$ cat src/rtl/des_key_schedule_ctrl.sv
// -----------------------------------------------------------------------------
// des_key_schedule_ctrl
//
// Sequences the DES key schedule for a downstream round pipeline. A 64-bit key
// goes through PC-1. The resulting 28-bit C/D halves are then rotated through
// 16 rounds. One round's C/D pair is presented per valid/ready handshake.
// PC-2 compression happens downstream and is not part of this block.
//
// Bit numbering: index 0 of every vector is DES bit 1.
//
// Ports:
//   clk          in   1   system clock, rising edge
//   rst          in   1   synchronous, active-high reset
//   key_in       in   64  key, key_in[i] = DES key bit i+1
//   key_valid    in   1   key_in/decrypt valid
//   key_ready    out  1   high only in IDLE
//   decrypt      in   1   sampled with the key: 0 = K1..K16, 1 = K16..K1
//   abort        in   1   synchronous abandon of the current schedule
//   subkey_c     out  28  current C half
//   subkey_d     out  28  current D half
//   round_num    out  5   round being presented (1..16), 0 when not valid
//   subkey_valid out  1   subkey_c/subkey_d/round_num valid
//   subkey_ready in   1   consumer accepts the current round
//   last_round   out  1   subkey_valid && round_num == 16
//   sched_done   out  1   one-cycle pulse after round 16 is accepted
//
// Parameter AUTO_ADVANCE: 1 = advance one round per cycle while in ROUND and
// ignore subkey_ready; 0 = advance only on subkey_valid && subkey_ready.
// -----------------------------------------------------------------------------

// Permuted choice 1: this is pure wiring and contains no logic.
// Each table holds zero-based DES bit positions, in output order.
module permuted_choice_1 (
   input  logic [63:0] key_in,
   output logic [27:0] c_out,
   output logic [27:0] d_out
);

   localparam logic [5:0] PC1_C [28] = '{
      6'd56, 6'd48, 6'd40, 6'd32, 6'd24, 6'd16, 6'd8,
      6'd0,  6'd57, 6'd49, 6'd41, 6'd33, 6'd25, 6'd17,
      6'd9,  6'd1,  6'd58, 6'd50, 6'd42, 6'd34, 6'd26,
      6'd18, 6'd10, 6'd2,  6'd59, 6'd51, 6'd43, 6'd35
   };

   localparam logic [5:0] PC1_D [28] = '{
      6'd62, 6'd54, 6'd46, 6'd38, 6'd30, 6'd22, 6'd14,
      6'd6,  6'd61, 6'd53, 6'd45, 6'd37, 6'd29, 6'd21,
      6'd13, 6'd5,  6'd60, 6'd52, 6'd44, 6'd36, 6'd28,
      6'd20, 6'd12, 6'd4,  6'd27, 6'd19, 6'd11, 6'd3
   };

   for (genvar g = 0; g < 28; g++) begin : g_pc1
      assign c_out[g] = key_in[PC1_C[g]];
      assign d_out[g] = key_in[PC1_D[g]];
   end

endmodule

module des_key_schedule_ctrl #(
   parameter bit AUTO_ADVANCE = 1'b0
) (
   input  logic        clk,
   input  logic        rst,
   input  logic [63:0] key_in,
   input  logic        key_valid,
   output logic        key_ready,
   input  logic        decrypt,
   input  logic        abort,
   output logic [27:0] subkey_c,
   output logic [27:0] subkey_d,
   output logic [4:0]  round_num,
   output logic        subkey_valid,
   input  logic        subkey_ready,
   output logic        last_round,
   output logic        sched_done
);

   typedef enum logic [1:0] {
      IDLE  = 2'd0,
      ROUND = 2'd1,
      DONE  = 2'd2
   } state_t;

   state_t      state;
   logic        dir_q;       // 1 = decrypt, so the halves rotate right
   logic [27:0] pc1_c;
   logic [27:0] pc1_d;
   logic        advance;
   logic [4:0]  next_round;
   logic        next_single; // the next round shifts by 1 instead of 2

   permuted_choice_1 u_pc1 (
      .key_in (key_in),
      .c_out  (pc1_c),
      .d_out  (pc1_d)
   );

   // Index 0 is DES bit 1. A DES left rotate therefore moves bits toward
   // index 0, and a right rotate moves them away from index 0.
   function automatic logic [27:0] rotate(input logic [27:0] x,
                                          input logic        right,
                                          input logic        single);
      logic [27:0] r;
      case ({right, single})
         2'b01:   r = {x[0],     x[27:1]};   // left by 1
         2'b00:   r = {x[1:0],   x[27:2]};   // left by 2
         2'b11:   r = {x[26:0],  x[27]};     // right by 1
         default: r = {x[25:0],  x[27:26]};  // right by 2
      endcase
      return r;
   endfunction

   assign advance    = subkey_valid && (subkey_ready || AUTO_ADVANCE);
   assign next_round = round_num + 5'd1;

   // Rounds 2..16 use the same shift amounts in both directions. Only round 1
   // differs, and that difference is taken care of when the key is loaded.
   assign next_single = (next_round == 5'd2) || (next_round == 5'd9) ||
                        (next_round == 5'd16);

   assign key_ready  = (state == IDLE);
   assign last_round = subkey_valid && (round_num == 5'd16);

   // NOTE: all state in this block is updated with non-blocking assignments.
   // Because of this, every branch reads the values from before the edge, and
   // the result does not depend on statement order.
   always_ff @(posedge clk) begin
      if (rst) begin
         state        <= IDLE;
         dir_q        <= 1'b0;
         subkey_c     <= '0;
         subkey_d     <= '0;
         round_num    <= '0;
         subkey_valid <= 1'b0;
         sched_done   <= 1'b0;
      end else if (abort) begin
         // Abort wins over advance and over key accept. C/D are left as they
         // are because they are not valid.
         state        <= IDLE;
         round_num    <= '0;
         subkey_valid <= 1'b0;
         sched_done   <= 1'b0;
      end else begin
         case (state)
            IDLE: begin
               sched_done <= 1'b0;
               if (key_valid) begin
                  // Encrypt starts at K1, which is PC-1 rotated left by 1.
                  // Decrypt starts at K16, which is PC-1 itself (total shift 28).
                  dir_q        <= decrypt;
                  subkey_c     <= decrypt ? pc1_c : rotate(pc1_c, 1'b0, 1'b1);
                  subkey_d     <= decrypt ? pc1_d : rotate(pc1_d, 1'b0, 1'b1);
                  round_num    <= 5'd1;
                  subkey_valid <= 1'b1;
                  state        <= ROUND;
               end
            end

            ROUND: begin
               if (advance) begin
                  if (round_num == 5'd16) begin
                     subkey_valid <= 1'b0;
                     round_num    <= '0;
                     sched_done   <= 1'b1;
                     state        <= DONE;
                  end else begin
                     subkey_c  <= rotate(subkey_c, dir_q, next_single);
                     subkey_d  <= rotate(subkey_d, dir_q, next_single);
                     round_num <= next_round;
                  end
               end
            end

            DONE: begin
               // This single cycle keeps a new key accept from ever
               // coinciding with sched_done.
               sched_done <= 1'b0;
               state      <= IDLE;
            end

            default: begin
               state        <= IDLE;
               round_num    <= '0;
               subkey_valid <= 1'b0;
               sched_done   <= 1'b0;
            end
         endcase
      end
   end

endmodule

$ cat config.mk
export PLATFORM = asap7
export DESIGN_NAME = des_key_schedule_ctrl
export DESIGN_NICKNAME = d
export VERILOG_FILES = /design/src/rtl/des_key_schedule_ctrl.sv
export SDC_FILE = /design/constraint.sdc
export NUM_CORES = 1
export LEC_CHECK = 0
export ABC_AREA = 1
export BUFFER_PORTS_ARGS = -buffer_cell BUFx3_ASAP7_75t_R
export CAP_MARGIN = 40
export CORE_ASPECT_RATIO = 0.6
export CORE_MARGIN = 1
export CORE_UTILIZATION = 45
export CORNER = TC
export CTS_BUF_LIST = BUFx4_ASAP7_75t_R BUFx8_ASAP7_75t_R
export CTS_CLUSTER_DIAMETER = 30
export DETAILED_ROUTE_END_ITERATION = 8
export GPL_ROUTABILITY_DRIVEN = 0
export PLACE_DENSITY = 0.67
export SLEW_MARGIN = 20
export SYNTH_ARGS = -nofsm -noshare
export SYNTH_HDL_FRONTEND = slang
export SYNTH_HIERARCHICAL = 1
export SYNTH_MINIMUM_KEEP_SIZE = 0
export SYNTH_SLANG_ARGS = --single-unit
$ cat constraint.sdc
# times in ps, capacitances in fF
create_clock -name clk -period 590 [get_ports clk]
set_input_delay 147.5 -clock clk [delete_from_list [all_inputs] [get_ports clk]]
set_output_delay 147.5 -clock clk [all_outputs]
set_load 2 [all_outputs]
==> out/summary.md, run 1 <==
The number of cells on the worst reg-to-reg path is 8. The cell count after synthesis came out at 983. The Yosys step of the flow raised 33 warnings. The slew of the pin with the lowest slew margin works out to 248 ps. The layer with the highest usage after global routing was M2. CTS placed an instance of BUFx4 at the clock tree root. From synthesis to final layout, the design area changed by 4.71%. The run gives 2 as the maximum clock path buffer count. After detailed routing, the number of remaining DRC violations is 0.

TritonCTS built the clock tree. The tools report the detailed-route wire length as 2820 um. The flow ran to the end, and the final reports show no timing, DRC or antenna violations. The global routing usage on M4 was 4.64%; the total grt overflow was 0. Gates resized during post-CTS repair numbered 0. Sequential cells were found to cover 16.6% of the synthesized design area. The share of Yosys cell area claimed by the top area cell type came out at 22.8%.

The net count after synthesis was 1053; the final critical delay including setup and external delays was 413 ps. In this run the cell area measured after placement is 120 um^2. The largest net degree at the start of global routing was 104. The completed layout was analyzed and its total power is 0.414 mW.

After floorplanning, the core was divided into 45 placement rows. The largest fanout on the critical path is 6, and the global routing usage summed across all routing layers is 10.4%. The run gives 2080 um as the post-detailed-placement half-perimeter wirelength. The number of hold buffers added after CTS was 0. The category of the critical setup timing path was flop to output port. The run gives 0 ps as the setup TNS after final layout. For this block, the via count after detailed routing is 8676. Headroom to the max-slew limit came out at 22.6%. At the end of the flow, the number of nets in the layout was 1066. The tools report the count of final max-slew check failures as 0.

The global-route track usage on M3 was 15.3%. During I/O placement, the number of pins put on the boundary was 135. The run gives 2.42 GHz as the maximum achievable frequency. In this run the power density over the cells is 3410 mW/mm^2. With fillers left out, the area of the finished cells amounts to 121 um^2.

The logs give 0 for the buffer count from post-CTS setup fixing and 66.4 ps for the smallest hold slack. Setup violations remaining at the end of the flow were counted as 0. For the setup skew after layout, the log shows 4.73 ps. The async set or reset register ratio after synthesis came out at 0%. For the clock insertion delay at the later pin of the skew report, the log shows 65 ps. The total clock buffers created by CTS is 9, and the detailed-route vias per instance is 7.97. The die covers 328 um^2. The tools report the reg-to-reg critical path startpoint as round_num[0].

The end of the worst register-to-register path was subkey_d[17]. Most instantiated library cell after synthesis: NAND3x1. The number of different library cells used by synthesis comes to 28. At the placement stage, the worst setup path has a slack of 146 ps. The peak supply drop is 1230 uV. The H-tree was split into 3 levels. End point of the critical path: last_round.

The run gives 0 as the final antenna-violating net count. Counting instances in the post-synthesis netlist gives the leading cell types as NAND3x1 (165), BUFx2 (116), AO21x1 (109). The number of iterations in the first detailed-routing pass was 4; the via count of the first global-routing pass was 7416. For the wire length of the first global-routing pass, the log shows 4260 um.

The tools report the kind of start point of the critical path as a flop. Number of DRC markers in iteration 0: 229. Clock-pin slew was measured on the worst setup and hold paths at 21 ps. In this run, synthesis produced a sequential element count of 66. By area the synthesized netlist is led by NAND3x1 (23%), DFFHQNx1 (17%), AO21x1 (8.2%). The kind of end point of the critical path is an output port. At the worst endpoint, the arrival time is 266 ps. The floorplan step set the die height to 14.4 um.

Setup repair after global routing left no endpoint under its margin. The synthesized design spends more area on one cell type than any other, namely NAND3x1. The count of antenna diodes in the layout came out at 0. Once routing completed, OpenROAD measured the worst setup slack at 177 ps. Global routing used 29.6% of the available M2 tracks. Data on the critical path is required at its endpoint by 443 ps.

The number of port buffers is 126, and the mean area per synthesized cell is 0.118 um^2. The total count of hold-check failures in the final report is 0, and the static leakage is 100 nW. The core area was 251 um^2. The source of the critical timing path was round_num[1]. Among all flip-flop cells after synthesis, the most frequent one is DFFHQNx1. Once the floorplan was initialized, standard cells occupied 46.1% of the core. The number of max-cap violations was 0; the die width was 22.7 um. The synthesized netlist occupies a cell area of 116 um^2.

Of the available clock period, the critical path in the final layout requires 70.1%. Clock tree synthesis found a total of 66 sinks. The logs give 180 ps for the register-to-register path setup slack and 1271 for the filler cell count. The proportion of layout cells with a drive suffix above 1 came out at 23.2%. The worst min-delay path category was flop to flop. Dividing the detail-routed wire length by the instance count gives 2.59 um.
[how the worst min path moves through the flow]
stage | startpoint | endpoint | slack [ps] | cells past startpoint
2_1_floorplan | subkey_c[2] | subkey_c[2] | 64 | 2
3_3_place_gp | subkey_c[2] | subkey_c[2] | 66 | 2
3_5_place_dp | subkey_c[2] | subkey_c[2] | 66 | 2
4_1_cts | subkey_c[2] | subkey_c[2] | 67 | 2
5_1_grt | subkey_c[2] | subkey_c[2] | 68 | 2
6_report | subkey_c[2] | subkey_c[2] | 66 | 2
[cells by family (layout without fill, tap and decap cells)]
kind of cell / count (synthesis) / in the layout / share of synthesized area [%]
AOI/OAI and AO/OA: 336 / 336 / 33.2
xor gates and xnor gates: 2 / 2 / 0.277
buffers and inverters: 261 / 277 / 15.2
DFF: 66 / 66 / 16.6
and+or+nand+nor: 318 / 318 / 34.8
[layer usage]
layer  vias to the layer above  routed length (um)
M7                           -                   0
M6                           0                   0
M5                           0                  61
M4                          82                 416
M3                         647                1080
M2                        4657                1270
M1                        3290                   -
[worst max-delay path, cell delays in order, from the launching register on]
cell and delay, ps:
DFFHQNx1 81, AND2x2 32, AND4x2 44, AND2x2 26, BUFx3 18
[sequential cells by signal (all words and copies together) (netlist names)]
register	flops
dir_q	1
round_num	5
sched_done	1
state	2
subkey_c	28
subkey_d	28
subkey_valid	1
[report_power, final]
part	leakage [nW]	internal [mW]	total (mW)	switching (mW)
sequential	14.8	0.144	0.150	0.00600
clock	1.79	0.0449	0.0920	0.0471
combinational	83.8	0.0622	0.172	0.110
[per-stage QoR]
stage | instances | util (%)
after floorplan | 983 | -
after global placement | 1072 | 47.3
after detailed placement | 1075 | 47.7
after CTS | 1089 | 48.3
after global routing | 1089 | 48.3
final | 1089 | 48.3
[cell usage in the layout (no fill, tap or decap), types with 3 or more instances in the layout]
cell type | synthesis | routed
NAND3x1 | 165 | 165
BUFx3 | 8 | 137
AO21x1 | 109 | 109
INVx1 | 108 | 108
AOI21x1 | 66 | 66
NOR2x1 | 65 | 65
DFFHQNx1 | 66 | 65
NAND2x1 | 64 | 64
OAI21x1 | 57 | 57
AOI211x1 | 47 | 47
OA21x2 | 44 | 44
BUFx4 | 0 | 13
OAI22x1 | 10 | 10
INVx2 | 10 | 9
AND2x2 | 7 | 7
OR3x1 | 5 | 5
NOR2x2 | 4 | 4
AND3x1 | 4 | 4
INVx3 | 2 | 3
BUFx16f | 0 | 3
BUFx6f | 13 | 3
[layout make-up]
cell class,instances,area (um^2),area share (%)
multi-input cells,656,79.1,65.2
inverters,120,5.47,4.51
clock buffers,14,1.50,1.24
well taps,90,2.62,2.16
repair buffers,143,13.4,11.0
flip-flops and latches,66,19.3,15.9
Power figures use the tool's default switching activity.
==> inputs of run 2 (changes only) <==
Settings changed: PLACE_DENSITY 0.67 to 0.69.
Clock period 590 ps to 340 ps, I/O delays scaled along.
==> out/summary.md, run 2 (synthesis results as in run 1) <==
STA classifies the critical path startpoint as a flop. The run gives 0 (unchanged) as the count of final max-slew check failures. In the layout the commonest cells are NAND3x1 (165), BUFx3 (148), AO21x1 (109). The cell repeated most along the worst path was AND2x2. The largest fanout on the critical path was 5 (-1).

The min-delay analysis places its worst path in the category input pin to flop. The logs give 0 (unchanged) for the final antenna-violating net count and 0 (unchanged) for the final-report setup violation count. The via count of the first global-routing pass was 7312 (-1.4%); the internal power summed over all cells was 0.425 mW (+69%). The relative slew slack was 48.5% (+26 points). The run gives 8785 (+1.3%) as the count of vias placed by the detailed router.

The DRC violations left is 0 (unchanged). The tree is rooted in a BUFx4. For the clock insertion delay at the later pin of the skew report, the log shows 65 ps (about the same). For the largest net degree at the start of global routing, the log shows 81 (-22%). The height of the die was 14.4 um (unchanged); the number of iterations in the first detailed-routing pass was 6 (+2). The library cell used most frequently in the layout, excluding fill and tap cells, is NAND3x1. The number of port buffers was 126 (unchanged); the total I/O pin count was 135 (unchanged). The tools report the wire length of the first global-routing pass as 4160 um (-2.3%). The detailed-route vias per instance works out to 7.84 (-1.6%).

The clock period could shrink to 330 ps. The core area is 251 um^2 (unchanged), and the number of sinks handled by clock tree synthesis is 66 (unchanged). The power spent charging and discharging nets is 0.293 mW (+80%).

For the setup skew after layout, the log shows 4.03 ps (-0.706 ps). The slew of the pin with the lowest slew margin was 165 ps (-83.0 ps). The cell row count was 45 (unchanged).

In the final layout, the registers with the most flip-flops are subkey_c x28, subkey_d x28, round_num x5. The routed length on M2 was 1240 um (-2.5%); the proportion of total power due to net switching was 40.8% (+1.5 points). The run gives 2 (unchanged) as the maximum clock path buffer count. The static leakage came out at 108 nW (+7.2%).

The tools report the peak supply drop as 2320 uV (+88%). The global-route M2 utilization is 29.2% (-0.38 points), and the clock network fraction of total power is 20.8% (-1.4 points). Share of total power in sequential cells: 36.1% (about the same).

The count of antenna diodes in the layout is 0 (unchanged). The tools report the number of gates resized after cts as 0 (unchanged). The die width was 22.7 um (unchanged); the sum of M4 wire segment lengths after detailed routing was 418 um (+0.48%).

The flow ran to the end, and the final reports show no timing, DRC or antenna violations. The delay of the slowest cell on the worst path was 67 ps (-14 ps). The total die area came out at 328 um^2 (unchanged). In this run the most used layer during global routing was M2.

TritonCTS built the clock tree. The total grt overflow is 0 (unchanged). The worst setup path is of the flop to output port kind. The maximum achievable frequency came out at 3.03 GHz. The kind of end point of the critical path was an output port. The global routing usage on M4 was 4.33% (-0.31 points); the total of hold buffers inserted after clock tree synthesis was 0 (unchanged). Power per standard cell area: 5750 mW/mm^2 (+69%). For the global routing usage summed across all routing layers, the log shows 10.2% (-0.24 points). The run gives 14.7% (-0.54 points) as the global-route track usage on M3. The per-cell routed wire length works out to 2.49 um (-4.1%). The total count of hold-check failures in the final report is 0 (unchanged), and the buffer count from post-CTS setup fixing is 1 (+1). Worst endpoint required time: 255 ps (-188 ps). The total clock buffers created by CTS came out at 9 (unchanged). Traced cell by cell, the critical path runs through AND2x2, AND4x2, AND2x2, BUFx3.

In the finished design, the share of the clock period the worst path needs comes to 97.1%. The slowest cell on the critical path was DFFHQNx1. The detailed-routed wire length on M3 is 1060 um (-1.3%), and the setup TNS after final layout is 0 ps (unchanged).

Initial core utilization: 46.1% (unchanged). The proportion of power drawn by combinational gates was 43.1% (+1.5 points); the number of max-cap violations was 0 (unchanged). The tools report the number of DRC markers in iteration 0 as 235 (+2.6%). The worst endpoint data arrival time is 245 ps (-21 ps). The number of nets at the end of the flow was 1096 (+2.8%); the area of all placed cells without fillers was 125 um^2 (+3.0%). The run gives 2150 um (+3.3%) as the post-detailed-placement half-perimeter wirelength. The proportion of layout cells with a drive suffix above 1 came out at 25.6% (+2.4 points).

The area growth from synthesis to layout works out to 7.80%. The clock edge transition at the registers on the reported setup and hold paths was 23 ps (+2 ps). The detailed-route wire length is 2790 um (-1.3%). The tools report the utilization after layout as 49.7% (+1.4 points). The post-placement cell area is 123 um^2 (+2.8%). H-tree depth: 3 (unchanged).
[run 2: changes by cell type in the layout (fill, tap and decap cells not counted), moves of 3 or more]
cell,change
BUFx10,+3
BUFx16f,-3
BUFx3,+11
BUFx4,-3
BUFx6f,+18
INVx2,+3
INVx3,+3
[run 2: final timing paths]
check                     from            to  slack (ps)  depth (start not counted)
hold / removal             rst  round_num[4]          57                          3
setup reg to reg  round_num[1]  subkey_d[27]          10                         10
hold reg to reg    subkey_c[2]   subkey_c[2]          67                          2
setup / recovery  round_num[1]    last_round          10                          4
[run 2: worst max-delay path: cells and delay by family, from the launching register on]
| family | cells | cell delay (ps) |
|---|---|---|
| simple gates | 3 | 96 |
| flops | 1 | 67 |
| buf+inv | 1 | 18 |
[run 2: through the flow]
stage	cells	setup WS, ps	power [mW]	hold slack, ps
final	1121	9.76	0.719	56.6
after global routing	1121	-0.829	0.740	52.2
after CTS	1118	0.533	0.718	53.7
after detailed placement	1101	10.7	0.578	66.2
after global placement	1101	11.4	0.576	65.9
after floorplan	983	41.9	0.522	64.5
[run 2: layout make-up]
class | count | area (um^2)
fillers | 1303 | 126
multi-input cells | 656 | 79.1
flip-flops and latches | 66 | 19.3
repair buffers | 173 | 17.1
inverters | 120 | 5.47
well taps | 90 | 2.62
clock buffers | 10 | 1.02
clock inverters | 6 | 0.394
[run 2: power by group through the flow]
stage / clock network (mW) / logic [mW] / registers [mW]
2_1_floorplan: 0 / 0.254 / 0.267
3_3_place_gp: 0 / 0.307 / 0.269
3_5_place_dp: 0 / 0.309 / 0.269
4_1_cts: 0.149 / 0.310 / 0.259
5_1_grt: 0.157 / 0.324 / 0.260
6_report: 0.149 / 0.310 / 0.259
[run 2: layer usage]
metal,part of all wire (%),up-vias
M5,2.4,0
M6,0,0
M3,38,706
M4,15,85
M7,0,-
M2,44,4642
M1,-,3352
==> inputs of run 3 (changes only) <==
Settings changed: CORE_UTILIZATION 45 to 40, GPL_ROUTABILITY_DRIVEN 0 to default, PLACE_DENSITY 0.69 to default.
==> out/summary.md, run 3 (synthesis results as in run 1) <==
The number of max-cap violations is 0 (unchanged). In the layout the commonest cells are NAND3x1 (165), BUFx3 (147), AO21x1 (109). The run gives 0 (unchanged) as the DRC violations left. The logs give 0.489 mW (+15%) for the internal power summed over all cells and 9 (unchanged) for the total clock buffers created by CTS.

Setup skew after layout: 3.07 ps (-0.961 ps). The most frequent standard cell in the layout excluding fill and tap cells is NAND3x1. The run gives 364 um^2 (+11%) as the total die area. The core area is 284 um^2 (+13%). The maximum clock path buffer count came out at 2 (unchanged). The number of DRC markers in iteration 0 was 211 (-10%). The slew of the pin with the lowest slew margin works out to 133 ps (-31.3 ps). Setup repair after global routing left no endpoint under its margin. Final critical delay including setup and external delays: 336 ps (+5.90 ps). The power per standard cell area was 6200 mW/mm^2 (+7.8%); the worst endpoint required time was 379 ps (+124 ps). The number of standard cells in the layout, taps in and fillers out was 1118 (-0.27%); the power spent charging and discharging nets was 0.289 mW (-1.6%). CTS placed an instance of BUFx8 at the clock tree root. The final antenna-violating net count was 0 (unchanged). The tools report the number of gates resized after cts as 0 (unchanged). The height of the die was 15.2 um (+5.2%); the clock network fraction of total power was 26.4% (+5.6 points). The count of antenna diodes in the layout was 0 (unchanged); the clock insertion delay at the later pin of the skew report was 54 ps (-11 ps). The tools report the total I/O pin count as 135 (unchanged).

The run gives 87 (+7.4%) as the largest net degree at the start of global routing. The kind of start point of the critical path is a flop. Setup TNS after final layout: 0 ps (unchanged).

The proportion of total power due to net switching is 37.1% (-3.7 points). Cell row count: 48 (+6.7%). The detailed-route vias per instance is 7.70 (-1.8%), and the placed instance count is 1105 (+0.36%). The proportion of layout cells with a drive suffix above 1 is 25.0% (-0.56 points). The tools report the H-tree depth as 3 (unchanged). The critical path in this run is classified as flop to flop. The total count of hold-check failures in the final report is 0 (unchanged), and the area growth from synthesis to layout is 8.16%. For the final-report setup violation count, the log shows 0 (unchanged). The congestion estimate from routability-driven global placement came to 0.584. The tools report the detailed-route wire length as 2890 um (+3.6%). The number of sinks handled by clock tree synthesis came out at 66 (unchanged). The number of iterations in the first detailed-routing pass was 6 (unchanged). The tools report the relative slew slack as 58.3% (+9.8 points). The static leakage was 108 nW (+0.34%).

Proportion of power drawn by combinational gates: 39.9% (-3.2 points). For the number of nets at the end of the flow, the log shows 1090 (-0.55%). The run finished with clean final reports.

For the worst endpoint data arrival time, the log shows 375 ps (+129 ps). TritonCTS built the clock tree. The run gives 2210 um (+2.8%) as the post-detailed-placement half-perimeter wirelength.

The total grt overflow is 0 (unchanged), and the per-cell routed wire length is 2.58 um (+3.9%). The largest fanout on the critical path was 46 (+41); the initial core utilization was 40.8% (-5.3 points). The run gives 4320 um (+4.0%) as the wire length of the first global-routing pass. The share of the cycle needed by the critical path after routing works out to 98.9% (+1.7 points). The tools report the share of total power in sequential cells as 33.7% (-2.4 points). The tools report the count of final max-slew check failures as 0 (unchanged).

The total power after layout was 0.777 mW (+8.2%); the die width was 24.0 um (+5.5%). The via count of the first global-routing pass was 7447 (+1.8%); the total of hold buffers inserted after clock tree synthesis was 0 (unchanged). The min-delay analysis places its worst path in the category flop to flop. For the maximum achievable frequency, the log shows 2.97 GHz (-1.8%).

Kind of end point of the critical path: a flop. The peak supply drop is 2310 uV (-0.47%), and the clock edge transition at the registers on the reported setup and hold paths is 15 ps (-7 ps). The number of port buffers works out to 126 (unchanged). The global routing usage summed across all routing layers came out at 9.56% (-0.59 points). The filler cell count came out at 1457 (+12%). The largest registers in the layout are subkey_c x28, subkey_d x28, round_num x5. The count of vias placed by the detailed router is 8604 (-2.1%), and the buffer count from post-CTS setup fixing is 0 (-1).
run 3: cell types whose count changed in the layout (fill, tap and decap cells not counted), sizes merged:
cell | previous run | this run
INV | 126 | 120
BUF | 183 | 180
run 3: stage by stage:
| stage | utilization [%] | setup WS (ps) | cell area, um^2 | hold WS (ps) |
|---|---|---|---|---|
| floorplan | - | 41.9 | 116 | 64.5 |
| global placement | 43.3 | 10.3 | 123 | 65.9 |
| detailed placement | 43.3 | 9.00 | 123 | 66.1 |
| CTS | 44.1 | 1.53 | 125 | 66.6 |
| global route | 44.1 | 0.393 | 125 | 68.5 |
| finish | 44.1 | 3.86 | 125 | 66.9 |
run 3: worst max-delay path, cell delays in order, from the launching register on:
cell      delay [ps]
DFFHQNx2          76
NOR2x2            29
AOI21x1           21
AOI21x1           40
BUFx12            55
NAND3x1           21
NAND3x1           26
OAI21x1           14
AOI21x1           14
run 3: path summary, 6_finish.rpt:
kind,from,endpoint,slack (ps),cells after the start
worst max-delay path,round_num[0],subkey_d[1],4,8
worst min register to register,subkey_c[2],subkey_c[2],67,2
worst min-delay path,subkey_c[2],subkey_c[2],67,2
worst max register to register,round_num[0],subkey_d[1],4,8
run 3: cell type report:
type | count | area, um^2 | share of cell area, %
clock buffers | 13 | 2.13 | 1.70
repair buffers | 167 | 16.6 | 13.2
well taps | 96 | 2.80 | 2.23
flip-flops and latches | 66 | 19.3 | 15.4
multi-input cells | 656 | 79.1 | 63.1
inverters | 120 | 5.47 | 4.36
run 3: power groups by stage:
stage / registers [mW] / clock network, mW / logic, mW
after global placement: 0.269 / 0 / 0.309
after CTS: 0.262 / 0.207 / 0.310
final: 0.262 / 0.205 / 0.310
after global routing: 0.263 / 0.214 / 0.324
after detailed placement: 0.269 / 0 / 0.310
after floorplan: 0.267 / 0 / 0.254
run 3: layer usage:
layer / GRT usage [%] / routed length, um
M3: 14.4 / 1080
M4: 4.70 / 323
M2: 26.2 / 1410
M6: 0 / 0
M5: 1.66 / 73
M7: 0 / 0
